The PDK used here is ASAP7 with modified .lib files: the timing, capacitance and power values were changed, while the .lef, .gds and wire RC files are unchanged. All results below are for the modified .lib, and differ from what the original PDK gives.

## src/rtl/deserializer_pkg.sv

```systemverilog
// Shared constants and helpers for the deserializer block.
// Supplies the counter-width function used by the top level.
package deserializer_pkg;

   // Ceiling log2, never less than 1 so a counter always has at least one bit.
   function automatic int unsigned clog2(input int unsigned value);
      int unsigned result;
      int unsigned span;
      result = 0;
      span   = 1;
      while (span < value) begin
         span   = span * 2;
         result = result + 1;
      end
      if (result == 0) begin
         result = 1;
      end
      return result;
   endfunction

endpackage

```

## src/rtl/deserializer_if.sv

```systemverilog
// Symbol-in / word-out bus of the deserializer.
// master: symbol producer and word consumer; slave: the deserializer itself.
interface deserializer_if #(
   parameter int unsigned depth = 4,
   parameter int unsigned width = 8
);
   logic [width-1:0]       serial_in;
   logic                   serial_valid;
   logic                   serial_sync;
   logic                   serial_ready;
   logic [depth*width-1:0] parallel_out;
   logic                   out_valid;
   logic                   out_ready;
   logic                   partial_drop;

   modport master (
      output serial_in, serial_valid, serial_sync, out_ready,
      input  serial_ready, parallel_out, out_valid, partial_drop
   );

   modport slave (
      input  serial_in, serial_valid, serial_sync, out_ready,
      output serial_ready, parallel_out, out_valid, partial_drop
   );
endinterface

```

## src/rtl/deserializer_shifter.sv

```systemverilog
// Shift register of `stages` symbols; new symbols enter the top slice and
// older ones move toward the LSB slice. Storage is intentionally unreset.
module deserializer_shifter #(
   parameter int unsigned stages = 3,
   parameter int unsigned width  = 8
) (
   input  logic                      clock,
   input  logic                      enable,
   input  logic                      load,
   input  logic [stages*width-1:0]   parallel_in,
   input  logic [width-1:0]          serial_in,
   output logic [stages*width-1:0]   parallel_out
);
   logic [stages*width-1:0] data_q;
   logic [stages*width-1:0] shifted;

   if (stages > 1) begin : gen_multi
      assign shifted = {serial_in, data_q[stages*width-1:width]};
   end else begin : gen_single
      assign shifted = serial_in;
   end

   // Parallel load wins over a shift.
   always_ff @(posedge clock) begin
      if (load) begin
         data_q <= parallel_in;
      end else if (enable) begin
         data_q <= shifted;
      end
   end

   assign parallel_out = data_q;
endmodule

```

## src/rtl/deserializer.sv

```systemverilog
// Deserializer: collects `depth` symbols of `width` bits into one word,
// first symbol in the LSB slice, with valid/ready handshakes on both sides.
// Optional sticky partial-word flag: define DESERIALIZER_PARTIAL_DROP_EN.
module deserializer
   import deserializer_pkg::*;
#(
   parameter int unsigned depth = 4,
   parameter int unsigned width = 8
) (
   input logic           clock,
   input logic           reset,
   deserializer_if.slave bus
);
   localparam int unsigned     cnt_w      = clog2(depth);
   localparam logic [cnt_w-1:0] last_count = cnt_w'(depth - 1);

   if (depth < 2) begin : gen_bad_depth
      $error("deserializer: depth must be at least 2");
   end
   if (width < 1) begin : gen_bad_width
      $error("deserializer: width must be at least 1");
   end

   logic [cnt_w-1:0]             count_q, count_d;
   logic                         valid_q, valid_d;
   logic [depth*width-1:0]       word_q, word_d;
   logic [(depth-1)*width-1:0]   stored;
   logic                         ready;
   logic                         transfer;
   logic                         accept;
   logic                         at_last;
   logic                         complete;

   assign at_last = (count_q == last_count);
   // Stall only the final symbol, and only while the held word is not leaving.
   assign ready    = !(at_last && valid_q && !bus.out_ready);
   assign transfer = bus.serial_valid && ready;
   assign accept   = valid_q && bus.out_ready;
   // A sync symbol restarts the word, so it never completes one.
   assign complete = transfer && !bus.serial_sync && at_last;

   // Symbols 0..depth-2 live in the shifter; the last one is taken straight
   // from serial_in. The counter only reaches depth-1 after depth-1 fresh
   // shifts, so unreset shifter contents can never appear in a word.
   deserializer_shifter #(
      .stages (depth - 1),
      .width  (width)
   ) u_shifter (
      .clock        (clock),
      .enable       (transfer),
      .load         (1'b0),
      .parallel_in  ('0),
      .serial_in    (bus.serial_in),
      .parallel_out (stored)
   );

   // Next-state for the symbol counter and the output word register.
   always_comb begin
      count_d = count_q;
      valid_d = valid_q;
      word_d  = word_q;
      if (transfer) begin
         if (bus.serial_sync) begin
            count_d = cnt_w'(1);
         end else if (at_last) begin
            count_d = '0;
         end else begin
            count_d = count_q + cnt_w'(1);
         end
      end
      if (complete) begin
         valid_d = 1'b1;
         word_d  = {bus.serial_in, stored};
      end else if (accept) begin
         valid_d = 1'b0;
      end
   end

   // State registers with synchronous reset.
   always_ff @(posedge clock) begin
      if (reset) begin
         count_q <= '0;
         valid_q <= 1'b0;
         word_q  <= '0;
      end else begin
         count_q <= count_d;
         valid_q <= valid_d;
         word_q  <= word_d;
      end
   end

`ifdef DESERIALIZER_PARTIAL_DROP_EN
   logic drop_q, drop_d;

   // Sticky: set when a sync symbol arrives mid-word.
   always_comb begin
      drop_d = drop_q;
      if (transfer && bus.serial_sync && (count_q != '0)) begin
         drop_d = 1'b1;
      end
   end

   // Flag register, cleared only by reset.
   always_ff @(posedge clock) begin
      if (reset) begin
         drop_q <= 1'b0;
      end else begin
         drop_q <= drop_d;
      end
   end

   assign bus.partial_drop = drop_q;
`else
   assign bus.partial_drop = 1'b0;
`endif

   assign bus.serial_ready = ready;
   assign bus.parallel_out = word_q;
   assign bus.out_valid    = valid_q;
endmodule

```

## src/flat_wrapper.sv

```systemverilog
// flat-port wrapper written by rule: the top's interface ports become plain ports
module deserializer_flat import deserializer_pkg::*;
#(
   parameter int unsigned depth = 4,
   parameter int unsigned width = 8
)
  (clock, reset, bus_serial_in, bus_serial_valid, bus_serial_sync, bus_out_ready, bus_serial_ready, bus_parallel_out, bus_out_valid, bus_partial_drop);
  deserializer_if #(.depth(depth), .width(width)) bus_i ();
  input logic clock;
  input logic reset;
  input wire logic [$bits(bus_i.serial_in)-1:0] bus_serial_in;
  input wire logic [$bits(bus_i.serial_valid)-1:0] bus_serial_valid;
  input wire logic [$bits(bus_i.serial_sync)-1:0] bus_serial_sync;
  input wire logic [$bits(bus_i.out_ready)-1:0] bus_out_ready;
  output wire logic [$bits(bus_i.serial_ready)-1:0] bus_serial_ready;
  output wire logic [$bits(bus_i.parallel_out)-1:0] bus_parallel_out;
  output wire logic [$bits(bus_i.out_valid)-1:0] bus_out_valid;
  output wire logic [$bits(bus_i.partial_drop)-1:0] bus_partial_drop;
  assign bus_i.serial_in = bus_serial_in;
  assign bus_i.serial_valid = bus_serial_valid;
  assign bus_i.serial_sync = bus_serial_sync;
  assign bus_i.out_ready = bus_out_ready;
  assign bus_serial_ready = bus_i.serial_ready;
  assign bus_parallel_out = bus_i.parallel_out;
  assign bus_out_valid = bus_i.out_valid;
  assign bus_partial_drop = bus_i.partial_drop;
  deserializer #(.depth(depth), .width(width)) u_core (.clock(clock), .reset(reset), .bus(bus_i));
endmodule
```

## config.mk

```make
export PLATFORM = asap7
export DESIGN_NAME = deserializer_flat
export DESIGN_NICKNAME = d
export VERILOG_FILES = /design/src/rtl/deserializer_pkg.sv /design/src/rtl/deserializer_if.sv /design/src/rtl/deserializer_shifter.sv /design/src/rtl/deserializer.sv /design/src/flat_wrapper.sv
export SDC_FILE = /design/constraint.sdc
export NUM_CORES = 1
export LEC_CHECK = 0
export ABC_CLOCK_PERIOD_IN_PS = 620
export BC_NLDM_LIB_FILES = /design/modified/asap7sc7p5t_AO_RVT_FF_nldm_211120.lib /design/modified/asap7sc7p5t_INVBUF_RVT_FF_nldm_220122.lib /design/modified/asap7sc7p5t_OA_RVT_FF_nldm_211120.lib /design/modified/asap7sc7p5t_SIMPLE_RVT_FF_nldm_211120.lib /design/modified/asap7sc7p5t_SEQ_RVT_FF_nldm_220123.lib
export BUFFER_PORTS_ARGS = -buffer_cell BUFx2_ASAP7_75t_R
export CAP_MARGIN = 20
export CELL_PAD_IN_SITES_DETAIL_PLACEMENT = 1
export CELL_PAD_IN_SITES_GLOBAL_PLACEMENT = 1
export CORE_MARGIN = 1.5
export CORE_UTILIZATION = 46
export CORNER = BC
export DETAILED_ROUTE_END_ITERATION = 10
export PLACE_DENSITY_LB_ADDON = 0.15
export SYNTH_ARGS = -nofsm -noshare
export SYNTH_HDL_FRONTEND = slang
export SYNTH_HIERARCHICAL = 1
export SYNTH_MINIMUM_KEEP_SIZE = 0
export SYNTH_SLANG_ARGS = --single-unit
```

## constraint.sdc

```tcl
# times in ps, capacitances in fF
create_clock -name clock -period 620 [get_ports clock]
set_clock_uncertainty 10 [all_clocks]
set_input_delay 62 -clock clock [delete_from_list [all_inputs] [get_ports clock]]
set_output_delay 62 -clock clock [all_outputs]
set_load 2 [all_outputs]
```

## asap7_excerpts/config.mk

```make
# Excerpt of asap7/config.mk
# A value set with ?= is a default, which the design's own settings replace.
export DONT_USE_CELLS          = *x1p*_ASAP7* *xp*_ASAP7*
export DONT_USE_CELLS          += SDF* ICG*
export IO_PLACER_H             ?= M4
export IO_PLACER_V             ?= M5
export PLACE_DENSITY ?= 0.60
export MIN_ROUTING_LAYER       ?= M2
export MIN_CLK_ROUTING_LAYER   ?= M4
export MAX_ROUTING_LAYER       ?= M7
```

## asap7_excerpts/tech.lef

```lef
# Excerpt of asap7/lef/asap7_tech_1x_201209.lef
LAYER M2
  TYPE ROUTING ;
  DIRECTION HORIZONTAL ;
  WIDTH 0.018 ;
  PITCH 0.045 0.036 ;
END M2
LAYER M3
  TYPE ROUTING ;
  DIRECTION VERTICAL ;
  PITCH 0.036 ;
  WIDTH 0.018 ;
END M3
LAYER M4
  TYPE ROUTING ;
  DIRECTION HORIZONTAL ;
  PITCH 0.048 ;
  WIDTH 0.024 ;
END M4
LAYER M5
  TYPE ROUTING ;
  DIRECTION VERTICAL ;
  PITCH 0.048 ;
  WIDTH 0.024 ;
END M5
LAYER M6
  TYPE ROUTING ;
  DIRECTION HORIZONTAL ;
  PITCH 0.064 ;
  WIDTH 0.032 ;
END M6
LAYER M7
  TYPE ROUTING ;
  DIRECTION VERTICAL ;
  PITCH 0.064 ;
  WIDTH 0.032 ;
  TYPE ROUTING ;
  DIRECTION VERTICAL ;
END M7
# Excerpt of asap7/lef/asap7sc7p5t_28_R_1x_220121a.lef
SITE asap7sc7p5t
  CLASS CORE ;
  SIZE 0.054 BY 0.270 ;
END asap7sc7p5t
```

## asap7_excerpts/setRC.tcl

```tcl
# Excerpt of asap7/setRC.tcl
# Resistance in kohm and capacitance in fF, per um of wire. Final timing uses extracted values instead.
set_layer_rc -layer M2 -resistance 4.62311E-02 -capacitance 1.84542E-01
set_layer_rc -layer M3 -resistance 3.63251E-02 -capacitance 1.53955E-01
set_layer_rc -layer M4 -resistance 2.03083E-02 -capacitance 1.89434E-01
set_layer_rc -layer M5 -resistance 1.93005E-02 -capacitance 1.71593E-01
set_layer_rc -layer M6 -resistance 1.18619E-02 -capacitance 1.76146E-01
set_layer_rc -layer M7 -resistance 1.25311E-02 -capacitance 1.47030E-01
set_wire_rc -signal -resistance 3.23151E-02 -capacitance 1.73323E-01
set_wire_rc -clock -resistance 5.13971E-02 -capacitance 1.44549E-01
```

## asap7_excerpts/modified/cells.lib

```liberty
/* modified .lib: these are not the original PDK's values */
/* An excerpt, not the whole library; the values are the modified ones that the flow read. Cells:
   for some kinds of gate, the type with the most instances after synthesis of the first run. Some
   cells of the worst setup path after layout of the first run are included. Some of that path's
   arcs have their delay table, with only the index points near the path's slews and loads. Of an
   arc's conditions, only those that set its delay on the path are kept. Further tables are
   examples, with their first few index points only. All files have the units and conditions of the
   first. Other cells, attributes and tables are omitted. */
/* /design/modified/asap7sc7p5t_AO_RVT_FF_nldm_211120.lib (modified) */
library (asap7sc7p5t_AO_RVT_FF_nldm_211120) {
  delay_model : table_lookup;
  capacitive_load_unit (1,ff);
  leakage_power_unit : "1pW";
  time_unit : "1ps";
  voltage_unit : "1V";
  input_threshold_pct_fall : 50;
  input_threshold_pct_rise : 50;
  nom_voltage : 0.77;
  output_threshold_pct_fall : 50;
  output_threshold_pct_rise : 50;
  slew_lower_threshold_pct_fall : 10;
  slew_lower_threshold_pct_rise : 10;
  slew_upper_threshold_pct_fall : 90;
  slew_upper_threshold_pct_rise : 90;
  lu_table_template (delay_template_7x7_x1) {
    variable_1 : input_net_transition;
    variable_2 : total_output_net_capacitance;
  }
  cell (AO21x1_ASAP7_75t_R) {
    area : 0.08748;
    leakage_power () {
      value : 68.8927;
    }
    pin (Y) {
      direction : output;
      function : "(A1 * A2) + (B)";
      timing () {
        related_pin : "A1";
        timing_sense : positive_unate;
        timing_type : combinational;
        cell_rise (delay_template_7x7_x1) {
          index_1 ("5, 10, 20");
          index_2 ("0.72, 1.44, 2.88");
          values ( \
            "15.751, 18.6568, 23.8614", \
            "16.8726, 19.783, 24.9807", \
            "18.7295, 21.6932, 26.9462" \
          );
        }
      }
    }
    pin (A1) {
      direction : input;
      capacitance : 0.78741;
    }
    pin (A2) {
      direction : input;
      capacitance : 0.8054;
    }
    pin (B) {
      direction : input;
      capacitance : 0.805768;
    }
  }
}
/* /design/modified/asap7sc7p5t_INVBUF_RVT_FF_nldm_220122.lib (modified) */
library (asap7sc7p5t_INVBUF_RVT_FF_nldm_211120) {
  lu_table_template (delay_template_7x7_x1) {
    variable_1 : input_net_transition;
    variable_2 : total_output_net_capacitance;
  }
  cell (BUFx2_ASAP7_75t_R) {
    area : 0.0729;
    leakage_power () {
      value : 70.4527;
    }
    pin (Y) {
      direction : output;
      function : "A";
    }
    pin (A) {
      direction : input;
      capacitance : 0.755925;
    }
  }
  cell (BUFx6f_ASAP7_75t_R) {
    area : 0.1458;
    pin (Y) {
      direction : output;
      function : "A";
      timing () {
        related_pin : "A";
        timing_sense : positive_unate;
        timing_type : combinational;
        cell_fall (delay_template_7x7_x1) {
          index_1 ("80, 160, 320");
          index_2 ("23.04, 46.08, 92.16");
          values ( \
            "66.0569, 82.6732, 115.204", \
            "82.6869, 99.4207, 131.745", \
            "107.028, 124.188, 156.639" \
          );
        }
      }
    }
    pin (A) {
      direction : input;
      capacitance : 1.74644;
    }
  }
  cell (INVx1_ASAP7_75t_R) {
    area : 0.04374;
    leakage_power () {
      value : 35.2255;
    }
    pin (Y) {
      direction : output;
      function : "!A";
      timing () {
        related_pin : "A";
        timing_sense : negative_unate;
        timing_type : combinational;
        cell_rise (delay_template_7x7_x1) {
          index_1 ("5, 10, 20");
          index_2 ("0.72, 1.44, 2.88");
          values ( \
            "8.2369, 11.3689, 17.5018", \
            "10.5809, 14.0359, 20.1411", \
            "13.8981, 18.4874, 25.7189" \
          );
        }
      }
    }
    pin (A) {
      direction : input;
      capacitance : 0.868319;
    }
  }
}
/* /design/modified/asap7sc7p5t_OA_RVT_FF_nldm_211120.lib (modified) */
library (asap7sc7p5t_OA_RVT_FF_nldm_211120) {
  lu_table_template (delay_template_7x7_x1) {
    variable_1 : input_net_transition;
    variable_2 : total_output_net_capacitance;
  }
  power_lut_template (power_template_7x7_x1) {
    variable_1 : input_transition_time;
    variable_2 : total_output_net_capacitance;
  }
  cell (OA211x2_ASAP7_75t_R) {
    area : 0.11664;
    leakage_power () {
      value : 135.14;
    }
    pin (Y) {
      direction : output;
      function : "(A1 * B * C) + (A2 * B * C)";
      timing () {
        related_pin : "B";
        timing_sense : positive_unate;
        timing_type : combinational;
        when : "(A1 * !A2 * C)";
        cell_rise (delay_template_7x7_x1) {
          index_1 ("10, 20, 40");
          index_2 ("1.44, 2.88");
          values ( \
            "34.6578, 39.3979", \
            "38.1807, 42.9216", \
            "43.6928, 48.4742" \
          );
        }
      }
      internal_power () {
        related_pin : "C";
        when : "(!A1 * A2 * B)";
        rise_power (power_template_7x7_x1) {
          index_1 ("5, 10, 20");
          index_2 ("1.44, 2.88, 5.76");
          values ( \
            "0.256383, 0.263086, 0.273402", \
            "0.254006, 0.260481, 0.270886", \
            "0.251055, 0.256525, 0.259716" \
          );
        }
      }
    }
    pin (A1) {
      direction : input;
      capacitance : 0.784691;
    }
    pin (A2) {
      direction : input;
      capacitance : 0.827108;
    }
    pin (B) {
      direction : input;
      capacitance : 0.633675;
    }
    pin (C) {
      direction : input;
      capacitance : 0.648528;
    }
  }
}
/* /design/modified/asap7sc7p5t_SIMPLE_RVT_FF_nldm_211120.lib (modified) */
library (asap7sc7p5t_SIMPLE_RVT_FF_nldm_250407) {
  lu_table_template (delay_template_7x7) {
    variable_1 : input_net_transition;
    variable_2 : total_output_net_capacitance;
  }
  power_lut_template (power_template_7x7) {
    variable_1 : input_transition_time;
    variable_2 : total_output_net_capacitance;
  }
  cell (AND2x2_ASAP7_75t_R) {
    area : 0.08748;
    cell_leakage_power : 74.9394;
    leakage_power () {
      value : 74.9394;
    }
    pin (Y) {
      direction : output;
      function : "(A * B)";
      timing () {
        related_pin : "A";
        timing_sense : positive_unate;
        timing_type : combinational;
        cell_rise (delay_template_7x7) {
          index_1 ("5, 10");
          index_2 ("1.44, 2.88");
          values ( \
            "15.3928, 18.0285", \
            "16.4202, 19.0534" \
          );
        }
      }
    }
    pin (A) {
      direction : input;
      capacitance : 0.644701;
    }
    pin (B) {
      direction : input;
      capacitance : 0.657793;
    }
  }
  cell (NAND2x1_ASAP7_75t_R) {
    area : 0.08748;
    cell_leakage_power : 98.5808;
    leakage_power () {
      value : 98.5808;
    }
    pin (Y) {
      direction : output;
      function : "(!A) + (!B)";
      timing () {
        related_pin : "B";
        timing_sense : negative_unate;
        timing_type : combinational;
        cell_rise (delay_template_7x7) {
          index_1 ("20, 40, 80");
          index_2 ("0.72, 1.44");
          values ( \
            "18.1836, 23.2404", \
            "24.1268, 30.7519", \
            "33.0318, 41.7553" \
          );
        }
      }
      internal_power () {
        related_pin : "B";
        rise_power (power_template_7x7) {
          index_1 ("5, 10, 20");
          index_2 ("0.72, 1.44, 2.88");
          values ( \
            "0.186474, 0.203877, 0.219799", \
            "0.170076, 0.185174, 0.202735", \
            "0.164278, 0.17331, 0.185428" \
          );
        }
      }
    }
    pin (A) {
      direction : input;
      capacitance : 1.32715;
    }
    pin (B) {
      direction : input;
      capacitance : 1.32908;
    }
  }
  cell (NOR2x1_ASAP7_75t_R) {
    area : 0.08748;
    cell_leakage_power : 36.6983;
    leakage_power () {
      value : 36.6983;
    }
    pin (Y) {
      direction : output;
      function : "(!A * !B)";
      timing () {
        related_pin : "A";
        timing_sense : negative_unate;
        timing_type : combinational;
        cell_rise (delay_template_7x7) {
          index_1 ("5, 10");
          index_2 ("0.72, 1.44");
          values ( \
            "7.07036, 9.03887", \
            "8.34035, 10.3717" \
          );
        }
      }
    }
    pin (A) {
      direction : input;
      capacitance : 1.42717;
    }
    pin (B) {
      direction : input;
      capacitance : 1.44649;
    }
  }
  cell (OR3x1_ASAP7_75t_R) {
    area : 0.08748;
    cell_leakage_power : 70.6225;
    leakage_power () {
      value : 70.6225;
    }
    pin (Y) {
      direction : output;
      function : "(A) + (B) + (C)";
    }
    pin (A) {
      direction : input;
      capacitance : 0.804045;
    }
    pin (B) {
      direction : input;
      capacitance : 0.75422;
    }
    pin (C) {
      direction : input;
      capacitance : 0.79491;
    }
  }
  cell (OR5x2_ASAP7_75t_R) {
    area : 0.13122;
    pin (Y) {
      direction : output;
      function : "(A) + (B) + (C) + (D) + (E)";
      timing () {
        related_pin : "B";
        timing_sense : positive_unate;
        timing_type : combinational;
        cell_fall (delay_template_7x7) {
          index_1 ("20, 40, 80");
          index_2 ("11.52, 23.04, 46.08");
          values ( \
            "59.8296, 76.3567, 106.123", \
            "64.4985, 81.0068, 110.794", \
            "72.7705, 89.463, 119.334" \
          );
        }
      }
    }
    pin (A) {
      direction : input;
      capacitance : 0.697733;
    }
    pin (B) {
      direction : input;
      capacitance : 0.642728;
    }
    pin (C) {
      direction : input;
      capacitance : 0.640281;
    }
    pin (D) {
      direction : input;
      capacitance : 0.640129;
    }
    pin (E) {
      direction : input;
      capacitance : 0.691756;
    }
  }
  cell (TIELOx1_ASAP7_75t_R) {
    area : 0.04374;
    cell_leakage_power : 1.22086;
    leakage_power () {
      value : 1.22086;
    }
    pin (L) {
      direction : output;
      function : "0";
    }
  }
}
/* /design/modified/asap7sc7p5t_SEQ_RVT_FF_nldm_220123.lib (modified) */
library (asap7sc7p5t_SEQ_RVT_FF_nldm_220123) {
  lu_table_template (delay_template_7x7) {
    variable_1 : input_net_transition;
    variable_2 : total_output_net_capacitance;
  }
  power_lut_template (passive_power_template_7x1) {
    variable_1 : input_transition_time;
  }
  cell (DFFHQNx1_ASAP7_75t_R) {
    area : 0.2916;
    leakage_power () {
      value : 194.4;
    }
    pin (QN) {
      direction : output;
      function : "IQN";
      timing () {
        related_pin : "CLK";
        timing_sense : non_unate;
        timing_type : rising_edge;
        cell_fall (delay_template_7x7) {
          index_1 ("40, 80");
          index_2 ("2.88, 5.76, 11.52");
          values ( \
            "87.0184, 102.526, 128.396", \
            "96.0671, 111.589, 137.43" \
          );
        }
      }
    }
    pin (CLK) {
      direction : input;
      capacitance : 0.626412;
      internal_power () {
        when : "(!D * !QN)";
        fall_power (passive_power_template_7x1) {
          index_1 ("5, 10, 20");
          values ( \
            "0.817531, 0.810932, 0.805058" \
          );
        }
      }
    }
    pin (D) {
      direction : input;
      capacitance : 0.74562;
    }
    ff (IQN,IQNN) {
      clocked_on : "CLK";
      next_state : "!D";
    }
  }
}
```

(results with the modified .lib)
**The excerpt's cells in the synthesized netlist of the first run**

Instances and area:

| cell | number | area of all instances (sq um) |
|---|---|---|
| INVx1 | 60 | 2.624 |
| DFFHQNx1 | 59 | 17.204 |
| NAND2x1 | 49 | 4.287 |
| OA211x2 | 47 | 5.482 |
| AO21x1 | 16 | 1.400 |
| NOR2x1 | 10 | 0.875 |
| OR3x1 | 10 | 0.875 |
| AND2x2 | 9 | 0.787 |
| BUFx2 | 8 | 0.583 |
| BUFx6f | 3 | 0.437 |
| OR5x2 | 1 | 0.131 |
| TIELOx1 | 1 | 0.044 |
| types not in the excerpt (10) | 28 | 3.922 |
| total | 301 | 38.652 |

**Slew, load and delay along the final worst setup path of the first run**

Loads are pin plus wire capacitance. Wire resistance can move a delay away from a plain table lookup.

- Kind: register to register
- Clock arrival at the launching flip-flop: 91.3 ps

Arcs:

| cell | pins | transitions | wire delay to the input (ps) | slew at the input (ps) | fanout | load capacitance (fF) | cell delay (ps) | arrival at the output (ps) |
|---|---|---|---|---|---|---|---|---|
| DFFHQNx1 | CLK->QN | rise->fall | 0.0 | 46.8 | 6 | 6.84 | 108.5 | 199.8 |
| OR5x2 | B->Y | fall->fall | 0.8 | 78.5 | 38 | 45.94 | 102.7 | 303.3 |
| BUFx6f | A->Y | fall->fall | 27.1 | 169.0 | 28 | 33.66 | 86.8 | 417.1 |
| NAND2x1 | B->Y | fall->rise | 13.0 | 78.7 | 1 | 0.71 | 32.6 | 462.8 |
| OA211x2 | B->Y | rise->rise | 0.1 | 35.5 | 1 | 0.84 | 40.4 | 503.3 |

- Data arrival time: 503.4 ps
- Data required time: 685.1 ps
- Setup slack: 181.7 ps

(results with the modified .lib)
==> flow_summary.ini, run 1 <==
[timing]
rsz0062_at_grt = no
timing.final.ws_setup_ps = 182
hold_viol = 0
max_freq_mhz = 2280
finalSetupTns_ps = 0
fin_crit_sh_pct = 70.7
slew_headroom_pct = 18.3
drv_slew = 0
setup_viol = 0
tightest_slew_ps = 261
period_minus_slack_ps = 438

[synth]
synth_compound_area_share_pct = 21.9
ys_types = 22
synth_seq_cells = 59
synth.area.top_cells = DFFHQNx1 (45%), OA211x2 (14%), NAND2x1 (11%)
synth_top_area_cell = DFFHQNx1
yosysMostFrequentCell = INVx1
synth_xor_area_share_pct = 0
synth_ff_type = DFFHQNx1
avgSynthCellArea_sq_um = 0.128
async_reset_ff_share_pct = 0
syn_area_sq_um = 38.7
seq_area_frac_synth_pct = 44.5
synth_top_area_share_pct = 44.5
synth-simple-area-share_pct = 18.4
ys_top_cells_by_count = INVx1 (60), DFFHQNx1 (59), NAND2x1 (49)
synthAdderAreaFrac_pct = 0
synth_comb_area_leader = compound AO/OA/AOI/OAI gates
yosys_warnings = 34
synth_cells = 301

[placement]
hpwl_um = 477
gp_congestion = 0.506
preCtsSetupSlack_ps = 204
port_buffers = 46
dpl-instance-area_sq_um = 42.4

[setup_path]
worstSetupPathType = flop to flop
reg2reg_from = u_core/count_q[0]$_SDFFE_PP0P_
cp_data_required_time_ps = 685
end_kind = flop
reg2reg_setup_slack_ps = 182
arrival_ps = 503
crit_end = u_core/bus.parallel_out[6]$_SDFFE_PP0P_
start_kind = flop
crit_fanout = 38
reg2reg_depth = 4
worstReg2RegEnd = u_core/bus.parallel_out[6]$_SDFFE_PP0P_
crit_path_start = u_core/count_q[0]$_SDFFE_PP0P_

[pwr]
vdd_ir_drop_max_mv = 1.68
swShare_pct = 27.9
seq_power_share_pct = 53.2
cellLeakagePower_nw = 30.2
internal_power_uw = 237
switchingPower_uw = 91.7
power_density_mw_per_mm2 = 7300
p_clk_share_pct = 35.5
comb_power_share_pct = 11.2

[floorplan]
coreArea_sq_um = 81.3
die_h_um = 12.2
start_util_pct = 47.5
ios = 48
die_area_sq_um = 148
placementRows = 33
fp.dieW_um = 12.2

[route]
antenna_left = 0
drc = 0
wl_m3_um = 341
drt-total-wl_um = 689
wl_m2_um = 287
wl_m4_um = 27
post_drt_wl_per_cell_um = 1.51
drtIter0Drc = 72
first_pass_iters = 2
num_vias = 2581
avgViaCountPerCell = 5.67

[layout]
seqCellArea_sq_um = 17.2
finalInstanceArea_sq_um = 45.1
diodes = 0
drive_gt1_share_pct = 38.3
multi_input_area_sq_um = 15.6
area_delta_synth_final_pct = 16.6
fillers = 629
nets = 397

[cts]
clock_latency_ps = 92
clkTransAtPathRegs_ps = 47
numCtsBuffers = 9
cts_sinks = 59
root_buffer = BUFx2
clk_path_buf_depth = 2
cts_tree = done
cts-htree-levels = 3
holdBufCountCts = 15
post_cts_resized = 0
post-cts-setup-buffer-count = 0

[global_routing]
grt_usage_pct = 5.88
grt_overflow = 0
grt_pass1_vias = 2665
grt_pass1_wl_mm = 1.17
grt_max_degree = 50

[job]
drv_cap = 0

[worst_hold_path]
hold_class = input port to flop

[run_status]
status = finished, final reports clean
-- layer usage --
| metal | global-route usage [%] | vias to the layer above | share of wire [%] |
|---|---|---|---|
| M1 | - | 1095 | - |
| M4 | 1.95 | 40 | 3.9 |
| M5 | 2.42 | 0 | 4.6 |
| M3 | 12.4 | 83 | 49 |
| M7 | 0 | - | 0 |
| M6 | 0 | 0 | 0 |
| M2 | 11.8 | 1363 | 42 |
-- cells by family after synthesis --
group,Yosys count
DFF,59
buffers and inverters,83
other,1
and+or+nand+nor,81
AOI/OAI and AO/OA,77
-- state kept, by name, indices dropped and copies added (netlist names) --
| signal | flops |
|---|---|
| u_core/count_q | 2 |
| u_core/bus.out_valid | 1 |
| u_core/u_shifter/parallel_out | 24 |
| u_core/bus.parallel_out | 32 |
-- metrics by stage --
step | std cells | hold slack [ps] | util, % | power [mW]
after floorplan | 332 | 57.2 | - | 0.213
after global placement | 424 | 77.2 | 52.1 | 0.214
after detailed placement | 424 | 78.0 | 52.1 | 0.215
after CTS | 455 | 3.30 | 55.4 | 0.330
after global routing | 455 | 1.97 | 55.4 | 0.338
final | 455 | 6.22 | 55.4 | 0.329
-- final cells by class --
| class | count | share of cell area (%) |
|---|---|---|
| clock buffers | 13 | 3.04 |
| repair buffers | 62 | 10.2 |
| multi-input cells | 158 | 34.6 |
| tie cells | 32 | 3.10 |
| clock inverters | 3 | 0.485 |
| inverters | 62 | 6.18 |
| well taps | 66 | 4.27 |
| flip-flops and latches | 59 | 38.2 |
-- layout by cell type, fill, tap and decap left out --
cell	synthesis	layout
OA211x2	47	47
AND2x2	9	9
INVx2	1	1
BUFx8	0	1
OA21x2	8	8
DFFHQNx1	59	59
OR2x2	2	2
AO21x2	2	2
AOI221x1	1	1
INVx3	0	3
AO21x1	16	16
OR5x2	1	1
TIELOx1	1	32
INVx1	60	60
AOI21x1	3	3
OR3x1	10	10
INVx5	1	1
NAND2x1	49	49
BUFx12	0	2
BUFx2	8	71
BUFx6f	3	1
NOR2x1	10	10
-- how the worst min path moves through the flow --
| stage | from | endpoint | depth (start not counted) |
|---|---|---|---|
| after floorplan | bus_serial_sync | u_core/count_q[0]$_SDFFE_PP0P_ | 2 |
| after detailed placement | u_core/count_q[1]$_SDFFE_PP0P_ | u_core/count_q[1]$_SDFFE_PP0P_ | 2 |
| after global routing | bus_out_ready | u_core/bus.out_valid$_SDFFE_PP0P_ | 4 |
| after CTS | bus_out_ready | u_core/bus.out_valid$_SDFFE_PP0P_ | 4 |
| final | bus_out_ready | u_core/bus.out_valid$_SDFFE_PP0P_ | 4 |
| after global placement | u_core/count_q[1]$_SDFFE_PP0P_ | u_core/count_q[1]$_SDFFE_PP0P_ | 2 |
-- worst max-delay path, cell delays in order, from the launching register on --
cell	delay, ps
DFFHQNx1	109
OR5x2	103
BUFx6f	87
NAND2x1	33
OA211x2	40
-- power by group through the flow --
stage / registers, mW / logic [mW] / clock network (mW)
2_1_floorplan: 0.180 / 0.0331 / 0
3_3_place_gp: 0.180 / 0.0339 / 0
3_5_place_dp: 0.180 / 0.0342 / 0
4_1_cts: 0.175 / 0.0365 / 0.118
5_1_grt: 0.176 / 0.0388 / 0.123
6_report: 0.175 / 0.0369 / 0.117
No activity file was read; power rests on OpenSTA's default activity.
==> run 2, diff against run 1 <==
ABC_CLOCK_PERIOD_IN_PS = 370   (was 620)
CORE_UTILIZATION = 40   (was 46)
clock period = 370 ps   (was 620 ps; I/O delays follow)
(results with the modified .lib)
==> run 2 against run 1 <==
Hold slack got worse by 1.6 ps. Clock power is 67% higher. Wire length grew 5.4%. Via count up 4.0%. Setup slack got worse by 160 ps. Combinational power is 81% higher. Sequential cell count unchanged. Fmax increased by 25%. Critical path depth grew 3. Critical endpoint is now u_core/u_shifter/parallel_out[9]$_DFFE_PP_.
==> flow_summary.ini, run 2 (same netlist as run 1, synthesis figures left out) <==
[pwr]
switchingPower_uw = 155
comb_power_share_pct = 12.0
swShare_pct = 27.9
seq_power_share_pct = 52.8
power_density_mw_per_mm2 = 11800
cellLeakagePower_nw = 31.6
p_clk_share_pct = 35.1
vdd_ir_drop_max_mv = 2.98
internal_power_uw = 401

[global_routing]
grt_usage_pct = 5.61
grt_pass1_wl_mm = 1.21
grt_pass1_vias = 2688
grt_max_degree = 32
grt_overflow = 0

[setup_path]
start_kind = flop
path_buf_inv = 1
cp_data_required_time_ps = 436
critical-path-top-delay-family = simple AND/OR/NAND/NOR gates
cp_slowest_cell = DFFHQNx1
end_kind = flop
path_cells = OR2x2, OR3x1, AND2x2, BUFx6f, NAND2x1, OA211x2, AO21x1
arrival_ps = 415
crit_fanout = 16
reg2reg_setup_slack_ps = 21
slowest_delay_ps = 90
worstSetupPathType = flop to flop

[route]
antenna_left = 0
drc = 0
drt-total-wl_um = 726
post_drt_wl_per_cell_um = 1.51
first_pass_iters = 2
drtIter0Drc = 107
num_vias = 2685
avgViaCountPerCell = 5.59

[layout]
layout_commonest_cell = BUFx2
finalNonFillerCells = 480
nets = 418
drive_gt1_share_pct = 41.5
final_cell_mix = BUFx2 (84), INVx1 (60), DFFHQNx1 (59)
area_delta_synth_final_pct = 21.8
utilization_pct = 51.0
diodes = 0
finalInstanceArea_sq_um = 47.1
largest_register_ffs = 32

[timing]
period_minus_slack_ps = 349
drv_slew = 0
fin_crit_sh_pct = 94.4
slew_headroom_pct = 66.7
finalSetupTns_ps = 0
holdWs_ps = 4.59
max_freq_mhz = 2860
setup_viol = 0
rsz0062_at_grt = no
hold_viol = 0
tightest_slew_ps = 107

[cts]
cts_tree = done
clkTransAtPathRegs_ps = 46
numCtsBuffers = 9
post-cts-setup-buffer-count = 0
root_buffer = BUFx2
cts_sinks = 59
clk_path_buf_depth = 2
cts-htree-levels = 3
clock_latency_ps = 93

[floorplan]
coreArea_sq_um = 92.4
ios = 48
die_area_sq_um = 165
fp.dieW_um = 12.8
die_h_um = 12.8
start_util_pct = 41.8
placementRows = 35

[placement]
hpwl_um = 520
dpl-instance-area_sq_um = 43.4
dp.cells = 436
port_buffers = 46
gp_congestion = 0.517

[job]
drv_cap = 0

[worst_hold_path]
hold_class = input port to flop

[run_status]
status = finished, final reports clean
## run 2: area by class of cell
cell class                      instances  area (sq um)
Inverter                               62          2.78
Fill cell                             700          45.3
Sequential cell                        59          17.2
Tie cell                               32          1.40
Multi-Input combinational cell        158          15.6
Tap cell                               70          2.04
Timing Repair Buffer                   83          6.47
Clock buffer                           13          1.37
Clock inverter                          3         0.219
## run 2: power by group through the flow
stage	registers [mW]	clock network (mW)	logic (mW)
floorplan	0.301	0	0.0554
global placement	0.302	0	0.0593
detailed placement	0.302	0	0.0601
CTS	0.294	0.198	0.0664
global route	0.295	0.206	0.0705
finish	0.294	0.195	0.0669
## run 2: timing repair
action | in CTS | in global routing
gates resized for setup | 0 | 0
hold buffers | 28 | 0
hold endpoints to repair | 20 | 0
## run 2: per-stage QoR
| stage | total power, mW | worst slack (ps) |
|---|---|---|
| floorplan | 0.357 | 54.8 |
| global placement | 0.362 | 33.7 |
| detailed placement | 0.362 | 28.2 |
| CTS | 0.559 | 20.4 |
| global route | 0.572 | 9.98 |
| finish | 0.556 | 20.6 |
## run 2: tightest hold or removal path: stages
cell and delay (ps):
BUFx2 18, BUFx2 25, BUFx2 34, AOI221x1 16
## run 2: metal layers
layer  vias up  track usage, %  wire length, um
M7           -               0                0
M6           0               0                0
M5           0            2.09               31
M4          40            1.62               38
M3          92            11.5              356
M2        1416            12.1              299
M1        1137               -                -
## run 2: path summary, 6_finish.rpt
| check | startpoint | end | cells past startpoint |
|---|---|---|---|
| max | u_core/bus.out_valid$_SDFFE_PP0P_ | u_core/u_shifter/parallel_out[9]$_DFFE_PP_ | 7 |
| min | reset | u_core/count_q[0]$_SDFFE_PP0P_ | 4 |
| max reg2reg | u_core/bus.out_valid$_SDFFE_PP0P_ | u_core/u_shifter/parallel_out[9]$_DFFE_PP_ | 7 |
| min reg2reg | u_core/u_shifter/parallel_out[1]$_DFFE_PP_ | u_core/bus.parallel_out[1]$_SDFFE_PP0P_ | 2 |
